`src/rtl/mem_stage_pkg.sv`:
```
// rtl/mem_stage_pkg.sv - memory-stage FSM states and access-size codes
package mem_stage_pkg;

  typedef enum logic [1:0] {
    IDLE = 2'd0,
    REQ  = 2'd1,
    DONE = 2'd2
  } memstate_t;

  // funct3[1:0] selects the access size for both loads and stores
  localparam logic [1:0] SIZE_B = 2'b00;
  localparam logic [1:0] SIZE_H = 2'b01;
  localparam logic [1:0] SIZE_W = 2'b10;

endpackage

```
`src/rtl/rv32i_types.sv`:
```
// rtl/rv32i_types.sv - shared RV32I pipeline types: data word, control/monitor words, load/store funct3
package rv32i_types;

  typedef logic [31:0] rv32i_word;

  // funct3 encodings of the load instructions
  typedef enum logic [2:0] {
    lb  = 3'b000,
    lh  = 3'b001,
    lw  = 3'b010,
    lbu = 3'b100,
    lhu = 3'b101
  } load_funct3_t;

  // funct3 encodings of the store instructions
  typedef enum logic [2:0] {
    sb = 3'b000,
    sh = 3'b001,
    sw = 3'b010
  } store_funct3_t;

  // Control word carried down the pipeline; the memory stage uses
  // data_read, data_write and funct3, the rest rides along to writeback.
  typedef struct packed {
    logic [2:0] funct3;
    logic       data_read;
    logic       data_write;
    logic       regfile_write;
    logic [4:0] rd;
  } rv32i_ctrl_word;

  // Monitor word used by the retirement tracer
  typedef struct packed {
    rv32i_word inst;
    rv32i_word pc;
  } rv32i_mon_word;

endpackage

```
`src/rtl/mem_align.sv`:
```
// rtl/mem_align.sv - byte-enable and store-lane alignment for one data access
module mem_align
  import mem_stage_pkg::*;
(
  input  logic [1:0]  funct3_size_i,
  input  logic [1:0]  addr_lo_i,
  input  logic [31:0] rs2_i,
  output logic [3:0]  mbe_o,
  output logic [31:0] wdata_o
);

  // Misaligned offsets are not trapped: halves ignore addr[0], words ignore both bits
  always_comb begin
    mbe_o   = 4'b1111;
    wdata_o = rs2_i;
    case (funct3_size_i)
      SIZE_B: begin
        mbe_o   = 4'b0001 << addr_lo_i;
        wdata_o = rs2_i << {addr_lo_i, 3'b000};
      end
      SIZE_H: begin
        mbe_o   = addr_lo_i[1] ? 4'b1100 : 4'b0011;
        wdata_o = rs2_i << {addr_lo_i[1], 4'b0000};
      end
      default: begin
        mbe_o   = 4'b1111;
        wdata_o = rs2_i;
      end
    endcase
  end

endmodule

```
`src/rtl/mem_stage.sv`:
```
// rtl/mem_stage.sv - RV32I memory-access stage: request FSM, stall generation, MEM/WB register
module mem_stage
  import rv32i_types::*;
  import mem_stage_pkg::*;
#(
  parameter bit MON_EN = 1'b1
) (
  input  logic           clk,
  input  logic           rst,
  input  logic           in_valid,
  input  rv32i_ctrl_word in_ctrl,
  input  rv32i_mon_word  in_mon,
  input  logic [31:0]    in_alu_out,
  input  logic [31:0]    in_rs2,
  input  logic [31:0]    in_pc_plus4,
  input  logic [31:0]    in_imm,
  input  logic           in_cmp_out,
  input  logic           stall_in,
  output logic           data_read,
  output logic           data_write,
  output logic [31:0]    data_addr,
  output logic [3:0]     data_mbe,
  output logic [31:0]    data_wdata,
  input  logic           data_resp,
  input  logic [31:0]    data_rdata,
  output logic           mem_stall,
  output logic           wb_valid,
  output rv32i_ctrl_word wb_ctrl,
  output rv32i_mon_word  wb_mon,
  output logic [31:0]    wb_alu_out,
  output logic [31:0]    wb_pc_plus4,
  output logic [31:0]    wb_imm,
  output logic [31:0]    wb_rdata,
  output logic           wb_cmp_out,
  output logic [31:0]    wb_mem_addr,
  output logic [31:0]    wb_mem_wdata,
  output logic [3:0]     wb_mem_wmask
);

  logic        memop;
  logic        advance;
  logic [3:0]  al_mbe;
  logic [31:0] al_wdata;
  logic [31:0] req_addr;

  memstate_t   state_q;
  logic        data_read_q;
  logic        data_write_q;
  logic [31:0] data_addr_q;
  logic [3:0]  data_mbe_q;
  logic [31:0] data_wdata_q;
  logic [31:0] hold_q;

  logic [31:0] rdata_d;
  logic [31:0] mon_addr_d;
  logic [31:0] mon_wdata_d;
  logic [3:0]  mon_wmask_d;

  logic           wb_valid_q;
  rv32i_ctrl_word wb_ctrl_q;
  rv32i_mon_word  wb_mon_q;
  logic [31:0]    wb_alu_out_q;
  logic [31:0]    wb_pc_plus4_q;
  logic [31:0]    wb_imm_q;
  logic [31:0]    wb_rdata_q;
  logic           wb_cmp_out_q;
  logic [31:0]    wb_mem_addr_q;
  logic [31:0]    wb_mem_wdata_q;
  logic [3:0]     wb_mem_wmask_q;

  mem_align u_align (
    .funct3_size_i (in_ctrl.funct3[1:0]),
    .addr_lo_i     (in_alu_out[1:0]),
    .rs2_i         (in_rs2),
    .mbe_o         (al_mbe),
    .wdata_o       (al_wdata)
  );

  assign memop    = in_valid && (in_ctrl.data_read || in_ctrl.data_write);
  assign req_addr = {in_alu_out[31:2], 2'b00};

  // The stall lifts in the response cycle itself, so a memop costs issue + response only
  assign mem_stall = memop && !((state_q == REQ && data_resp) || state_q == DONE);
  assign advance   = in_valid && !mem_stall && !stall_in;

  // Request FSM: issue from IDLE, hold in REQ until the response, park in DONE while stalled elsewhere
  always_ff @(posedge clk or posedge rst) begin
    if (rst) begin
      state_q      <= IDLE;
      data_read_q  <= 1'b0;
      data_write_q <= 1'b0;
      data_addr_q  <= '0;
      data_mbe_q   <= '0;
      data_wdata_q <= '0;
      hold_q       <= '0;
    end else begin
      case (state_q)
        IDLE: begin
          if (memop) begin
            data_read_q  <= in_ctrl.data_read;
            data_write_q <= in_ctrl.data_write;
            data_addr_q  <= req_addr;
            data_mbe_q   <= al_mbe;
            data_wdata_q <= al_wdata;
            state_q      <= REQ;
          end
        end
        REQ: begin
          if (data_resp) begin
            data_read_q  <= 1'b0;
            data_write_q <= 1'b0;
            if (stall_in) begin
              hold_q  <= data_rdata;
              state_q <= DONE;
            end else begin
              state_q <= IDLE;
            end
          end
        end
        DONE: begin
          if (!stall_in) begin
            state_q <= IDLE;
          end
        end
        default: begin
          state_q      <= IDLE;
          data_read_q  <= 1'b0;
          data_write_q <= 1'b0;
        end
      endcase
    end
  end

  assign data_read  = data_read_q;
  assign data_write = data_write_q;
  assign data_addr  = data_addr_q;
  assign data_mbe   = data_mbe_q;
  assign data_wdata = data_wdata_q;

  // Load data comes straight off the bus in REQ, or from the hold register after a parked response
  always_comb begin
    rdata_d = '0;
    if (memop && in_ctrl.data_read) begin
      rdata_d = (state_q == DONE) ? hold_q : data_rdata;
    end
  end

  // Monitor view of the access; zero for non-memops, write fields zero for loads
  always_comb begin
    mon_addr_d  = '0;
    mon_wdata_d = '0;
    mon_wmask_d = '0;
    if (MON_EN && memop) begin
      mon_addr_d = req_addr;
      if (in_ctrl.data_write) begin
        mon_wdata_d = al_wdata;
        mon_wmask_d = al_mbe;
      end
    end
  end

  // MEM/WB register: loads on advance, otherwise inserts a bubble with a cleared control word
  always_ff @(posedge clk or posedge rst) begin
    if (rst) begin
      wb_valid_q     <= 1'b0;
      wb_ctrl_q      <= '0;
      wb_mon_q       <= '0;
      wb_alu_out_q   <= '0;
      wb_pc_plus4_q  <= '0;
      wb_imm_q       <= '0;
      wb_rdata_q     <= '0;
      wb_cmp_out_q   <= 1'b0;
      wb_mem_addr_q  <= '0;
      wb_mem_wdata_q <= '0;
      wb_mem_wmask_q <= '0;
    end else if (advance) begin
      wb_valid_q     <= 1'b1;
      wb_ctrl_q      <= in_ctrl;
      wb_mon_q       <= in_mon;
      wb_alu_out_q   <= in_alu_out;
      wb_pc_plus4_q  <= in_pc_plus4;
      wb_imm_q       <= in_imm;
      wb_rdata_q     <= rdata_d;
      wb_cmp_out_q   <= in_cmp_out;
      wb_mem_addr_q  <= mon_addr_d;
      wb_mem_wdata_q <= mon_wdata_d;
      wb_mem_wmask_q <= mon_wmask_d;
    end else begin
      wb_valid_q <= 1'b0;
      wb_ctrl_q  <= '0;
    end
  end

  assign wb_valid     = wb_valid_q;
  assign wb_ctrl      = wb_ctrl_q;
  assign wb_mon       = wb_mon_q;
  assign wb_alu_out   = wb_alu_out_q;
  assign wb_pc_plus4  = wb_pc_plus4_q;
  assign wb_imm       = wb_imm_q;
  assign wb_rdata     = wb_rdata_q;
  assign wb_cmp_out   = wb_cmp_out_q;
  assign wb_mem_addr  = wb_mem_addr_q;
  assign wb_mem_wdata = wb_mem_wdata_q;
  assign wb_mem_wmask = wb_mem_wmask_q;

endmodule
```
`config.mk`:
```
export PLATFORM = ihp-sg13g2
export DESIGN_NAME = mem_stage
export DESIGN_NICKNAME = d
export VERILOG_FILES = /design/src/rtl/mem_stage_pkg.sv /design/src/rtl/rv32i_types.sv /design/src/rtl/mem_align.sv /design/src/rtl/mem_stage.sv
export SDC_FILE = /design/constraint.sdc
export NUM_CORES = 1
export LEC_CHECK = 0
export BUFFER_PORTS_ARGS = -buffer_cell sg13g2_buf_2
export CAP_MARGIN = 20
export CELL_PAD_IN_SITES_DETAIL_PLACEMENT = 1
export CELL_PAD_IN_SITES_GLOBAL_PLACEMENT = 2
export CORE_UTILIZATION = 27
export DETAILED_ROUTE_END_ITERATION = 7
export PLACE_DENSITY_LB_ADDON = 0.1
export SYNTH_ARGS = -nofsm -noshare
export SYNTH_HDL_FRONTEND = slang
export SYNTH_SLANG_ARGS = --single-unit
```
`constraint.sdc`:
```
create_clock -name clk -period 6.29 [get_ports clk]
set_input_delay 0 -clock clk [delete_from_list [all_inputs] [get_ports clk]]
set_output_delay 0 -clock clk [all_outputs]
set_load 0.05 [all_outputs]
```
# Yosys cells after proc, flatten, opt, wreduce, memory -nomap -nowiden
# Index checks and enable logic that the tools add are counted.
# op_classes
n_bitwise,1
eq_ne,6
n_reduce_logical,17
shift,3
muxes,22
# ops
op,n
$mux 32,5
$pmux 32 s2,1
$shl 32x5->32,2
$mux 4,3
$mux 11,1
$reduce_and 3->1,3
$mux 2,4
$pmux 4 s2,1
$logic_and 1x1->1,6
$ne 2x2->1 const B,3
$pmux 1 s3,2
$pmux 2 s3,1
$eq 2x1->1 const B,2
$logic_not 2->1,2
$mux 1,4
$shl 1x2->4 const A,1
$logic_not 1->1,3
$eq 2x2->1 const B,1
$logic_or 1x1->1,2
$reduce_and 2->1,1
$not 1->1,1
# word_totals
regBits,375

# Logic depth before layout (Yosys ltp)
# depth
ltp_word,9
mapped_depth,10
mapped_depth_nobuf,5

# Hierarchy
# From an unflattened synthesis, not the netlist that was laid out.
# hier_totals
cells_unflattened,1138
hier_area_um2,29456.4
# by_module_without_submodules
mod,cells_each,area_each_um2,n_inst,seq_area_each_um2
mem_stage,998,28043.3,1,18272.8
mem_align,140,1413.1,1,0.0

# Least setup slack after synthesis
# No wires, ideal clock.
# synth_timing
kind,register -> register
startpoint,reg state_q[1]
endpoint,"reg wb_alu_out_q[0], in the netlist wb_alu_out[0]"
stages_incl_launch_ff,11
setup_time_ns,0.123
slack_ns,5.085
arrival_ns,1.081
path_buffers,5
synth_period_minus_slack_ns,1.205
path_cell_list,dfrbpq_1 buf_8 nand3b_1 buf_4 nand3_1 buf_2 nand2_2 inv_8 buf_16 buf_16 mux2_1
# synth_via
elab_chain_cells,8
# synth_lines
item,line,rtl
from (decl),mem_stage.sv:46,memstate_t state_q;
from (signal assigned),mem_stage.sv:89,state_q <= IDLE;
from (signal assigned),mem_stage.sv:105,state_q <= REQ;
from (signal assigned),mem_stage.sv:114,state_q <= DONE;
$eq 2x1->1,mem_stage.sv:83,assign mem_stall = memop && !((state_q == REQ && data_resp) || state_q == DONE);
$logic_and 1x1->1,mem_stage.sv:83,
$logic_or 1x1->1 *,mem_stage.sv:83,
$logic_not 1->1 *,mem_stage.sv:83,
$logic_and 1x1->1 *,mem_stage.sv:83,
$logic_not 1->1 *,mem_stage.sv:84,assign advance = in_valid && !mem_stall && !stall_in;
$logic_and 1x1->1 * (2 in a row),mem_stage.sv:84,
to (signal assigned),mem_stage.sv:180,wb_alu_out_q <= in_alu_out;
to (decl),mem_stage.sv:62,logic [31:0] wb_alu_out_q;
# Mark *: on every way between the ends. The rest lies on a longest branch, timed or not.
# A chain may end at the register's enable or synchronous reset.

# Worst setup path in the final report
# layout_timing
startpoint,reg state_q[1]
endpoint,reg wb_mon_q (netlist bit wb_mon[45])
# layout_via
elab_chain_cells,8
# layout_lines
item,line,rtl
$eq 2x1->1,mem_stage.sv:83,
$logic_and 1x1->1,mem_stage.sv:83,
$logic_or 1x1->1 *,mem_stage.sv:83,
$logic_not 1->1 *,mem_stage.sv:83,
$logic_and 1x1->1 *,mem_stage.sv:83,
$logic_not 1->1 *,mem_stage.sv:84,
$logic_and 1x1->1 * (2 in a row),mem_stage.sv:84,
to (signal assigned),mem_stage.sv:179,wb_mon_q <= in_mon;
to (decl),mem_stage.sv:61,rv32i_mon_word wb_mon_q;
# Marks and branches as above.

==> results by stage <==
GRT:
- The first global-routing pass estimated 124 mm of wire.
- The via count of the first global-routing pass is 14,657.
- The overall global routing resource usage is 0.0844.
- The largest net degree at the start of global routing is 9.
- The initial antenna violation count is 0.
- For this run the aggregate overflow at the end of global routing stands at 0.

Routing:
- In the routed layout, each cell is associated on average with a via count of 5.79.
- The detailed-route DRC error count is 0.
- The number of iterations in the first detailed-routing pass is 4.
- After detailed routing, the total wire length is 88.7 mm.
- The average wire length per cell after detail routing is 40.5 um.
- The detailed router put a total of 43.6 mm of wire on Metal2.
- The number of routed nets with antenna violations is 0.
- For this block, the initial DRC count from the detailed router was 515.
- The highest layer touched by signal routing is Metal4.
- Summed over all nets, wire length on Metal4 after detailed routing comes to 898 um.
- The number of vias after detailed routing is 12,676.
- The routed wire length on Metal3 is 44.2 mm.

Placement:
- The post-place setup slack is 3620 ps.
- The congestion estimate from routability-driven global placement came to 0.612.
- Input and output buffers added on the ports amount to 580.
- After legalization and detailed placement, the total HPWL measured 71.0 mm.

Clock network:
- After clock tree synthesis, the setup repair step added 0 buffers.
- After clock tree synthesis, the clock-pin slew on the worst setup and hold paths is 30 ps.
- The H-tree was split into 3 levels.
- The total clock sinks is 373.
- The cell sitting at the root of the clock tree is a sg13g2_buf_16.
- The clock reaches the later pin of the worst-skew pair after 280 ps.
- The clock tree from TritonCTS is done.
- The maximum count of clock buffers along a single path is 3.
- In this run, CTS created clock tree buffers numbering 56.

Run:
- Max-cap violations in this run came to 0.

Floorplan:
- The number of primary I/O pins is 585.
- The core region area is 107,000 um^2.
- The area of the die is 133,000 um^2.
- Measured along the x axis, the die boundary spans 364 um.
- The number of tap instances is 0.
- The floorplan has 86 rows.
- The y dimension of the die is 364 um.
- The initial core utilization is 0.274.

Synth:
- After synthesis, the cell types taking the most area are sg13g2_dfrbpq_1 (62%), sg13g2_mux2_1 (17%), sg13g2_buf_16 (2.6%).
- Synthesis inferred 373 register bits.
- The portion of the post-synthesis area used by sequential elements is 0.624.
- After synthesis the cells add up to 29,300 um^2.
- The number of synthesis warnings is 1.
- The commonest cells after synthesis are sg13g2_dfrbpq_1 (373), sg13g2_mux2_1 (280), sg13g2_o21ai_1 (80).
- The prevailing post-synth register cell is sg13g2_dfrbpq_1.
- The most common cell in the synthesized netlist is sg13g2_dfrbpq_1.
- After technology mapping, the gate count stands at 1,251.
- The number of library cell types mapped by synthesis is 33.
- The largest area contributor in the netlist is sg13g2_dfrbpq_1.
- The share of synthesized area in the top cell type comes to 0.624.
- Dividing the synthesized area by the synthesized cell count gives 23.4 um^2.

Worst setup path:
- The depth of the worst register-to-register path is 11.
- The launching instance or port of the critical path is state_q[1].
- The kind of start point of the critical path is a register.
- The capturing element of the worst setup path is wb_mon[45].
- The endpoint identified for the worst register-to-register timing path is wb_mon[45].
- The worst setup path is of the reg -> reg kind.
- The critical path endpoint category is a register.
- Along the worst path, the maximum fanout reaches 8.
- The worst path arrival time is 2760 ps.
- In this run the critical register-to-register path is launched from state_q[1].
- Setup slack on the worst reg-to-reg path comes out at 3690 ps.
- The worst path required time is 6450 ps.

Min path:
- The launch point of the worst hold path is in_ctrl[6].
- The worst hold path belongs to the class in -> reg.

Timing:
- The number of max-fanout violations in the final report is 0.
- Across all setup checks in the final design, the least slack found is 3690 ps.
- In this run the tightest slew margin relative to its limit is 0.804.
- Between clock sinks in the finished design, the worst skew comes to 5.21 ps.
- The minimum hold slack is 38.7 ps.
- Setup violations remaining at the end of the flow were counted as 0.
- For the pin with the worst max-slew slack, the measured transition is 491 ps.
- Static timing analysis puts the maximum clock frequency at 0.385 GHz.
- The final period demand of the worst path is 2600 ps.
- The number of pins exceeding their max-slew limit in the final report is 0.
- In the finished design, the share of the clock period the worst path needs comes to 0.413.
- The number of hold violations in the final report is 0.
- For the final routed database, the setup TNS stands at 0 ps.
- Setup repair after global routing left no endpoint under its margin.

Layout:
- The fraction of layout instances using a drive strength above 1 is 0.295.
- Relative to the synthesized area, the layout overhead comes to 38.2%.
- The number of diodes is 0.
- The number of filler cells placed in the layout is 7,094.
- The final layout contains 2,429 nets.

Power and ir drop:
- The worst supply voltage drop on vdd is 3010 uV.
- In this run the power density over the cells is 221 nW/um^2.
- In this run the static leakage power is 4320 nW.

Outcome:
- The flow ran to the end, and the final reports show no timing, DRC or antenna violations.
-- what timing repair did --
action,CTS,global route
gates resized for setup,0,0
endpoints found under the hold margin,323,0
hold buffers,219,0
-- how the worst min path moves through the flow --
stage | endpoint | depth (start not counted) | slack [ps]
after floorplan | wb_ctrl[0] | 1 | 90
after global placement | wb_ctrl[2] | 2 | 150
after detailed placement | wb_ctrl[10] | 2 | 160
after CTS | wb_mem_wmask[3] | 4 | 30
after global routing | wb_mem_wmask[3] | 4 | 50
final | wb_mem_wmask[3] | 4 | 40
-- stage by stage --
stage	area [um^2]	power (mW)	util	cells
after floorplan	29300	6.02	-	1254
after global placement	34300	6.83	0.321	1911
after detailed placement	34300	6.84	0.321	1911
after CTS	40500	8.99	0.378	2188
after global routing	40500	9.23	0.378	2188
final	40500	8.92	0.378	2188
-- worst max-delay path: stages (launching register included) --
cell and delay (ps):
sg13g2_dfrbpq_1 220, sg13g2_nand3b_1 230, sg13g2_nand3_1 190, sg13g2_nand2_2 190
sg13g2_inv_8 70, sg13g2_buf_1 260, sg13g2_buf_1 220, sg13g2_buf_1 200
sg13g2_buf_1 190, sg13g2_buf_1 240, sg13g2_buf_1 260, sg13g2_mux2_1 210
-- report_power, final --
group	internal (mW)	total, mW	switching, mW
Clock	1.33	2.05	0.720
Sequential	4.17	4.43	0.258
Combinational	0.825	2.44	1.62
-- metal layers --
metal	GRT usage	vias up
Metal1	-	6505
Metal2	0.187	6087
Metal3	0.152	84
Metal4	0.00111	0
Metal5	0	-
-- kinds of logic (layout without fill, tap and decap cells) --
group                  count (synthesis)  count (layout)  share of synthesized area
AO/OA/AOI/OAI                        191             191                     0.0642
buffers and inverters                168            1102                     0.0670
flip-flops                           373             373                      0.624
multiplexers                         280             280                      0.174
other                                  1               4                   0.000248
AND/OR/NAND/NOR                      238             238                     0.0710
-- state kept, by name (all words and copies together) (netlist names) --
signal / count
wb_mon: 64
data_read: 1
hold_q: 32
data_addr: 30
wb_rdata: 32
wb_imm: 32
wb_valid: 1
data_write: 1
state_q: 2
wb_mem_addr: 30
data_wdata: 32
data_mbe: 4
wb_pc_plus4: 32
wb_mem_wmask: 4
wb_cmp_out: 1
wb_mem_wdata: 32
wb_ctrl: 11
wb_alu_out: 32
-- cells in the final DEF, fill, tap and decap left out --
cell type,n
sg13g2_nand2_1,78
sg13g2_a21oi_1,74
sg13g2_buf_16,57
sg13g2_nor2_1,23
sg13g2_tielo,4
sg13g2_nor3_1,8
sg13g2_buf_2,580
sg13g2_a21o_1,13
sg13g2_and2_1,12
sg13g2_nand3b_1,1
sg13g2_nor4_1,3
sg13g2_inv_8,1
sg13g2_nor3_2,1
sg13g2_and3_1,1
sg13g2_o21ai_1,80
sg13g2_or2_1,10
sg13g2_nor2_2,1
sg13g2_nand3_1,19
sg13g2_mux2_1,280
sg13g2_nor2b_1,27
sg13g2_a22oi_1,8
sg13g2_dfrbpq_1,373
sg13g2_buf_8,1
sg13g2_nand4_1,38
sg13g2_nand2b_1,13
sg13g2_inv_2,2
sg13g2_buf_1,173
sg13g2_a221oi_1,16
sg13g2_dlygate4sd3_1,219
sg13g2_inv_1,69
sg13g2_nand2_2,1
sg13g2_nor2b_2,1
sg13g2_and4_1,1
-- layout make-up --
cell class | instances | area, um^2 | area share
sequential | 373 | 18300 | 0.452
clock buffer | 58 | 2610 | 0.0645
inverter | 72 | 408 | 0.0101
tie | 4 | 29.0 | 0.000718
multi-input combinational | 709 | 9040 | 0.223
timing repair buffer | 972 | 10100 | 0.250
Note: power is estimated with default switching activity, not from simulation.
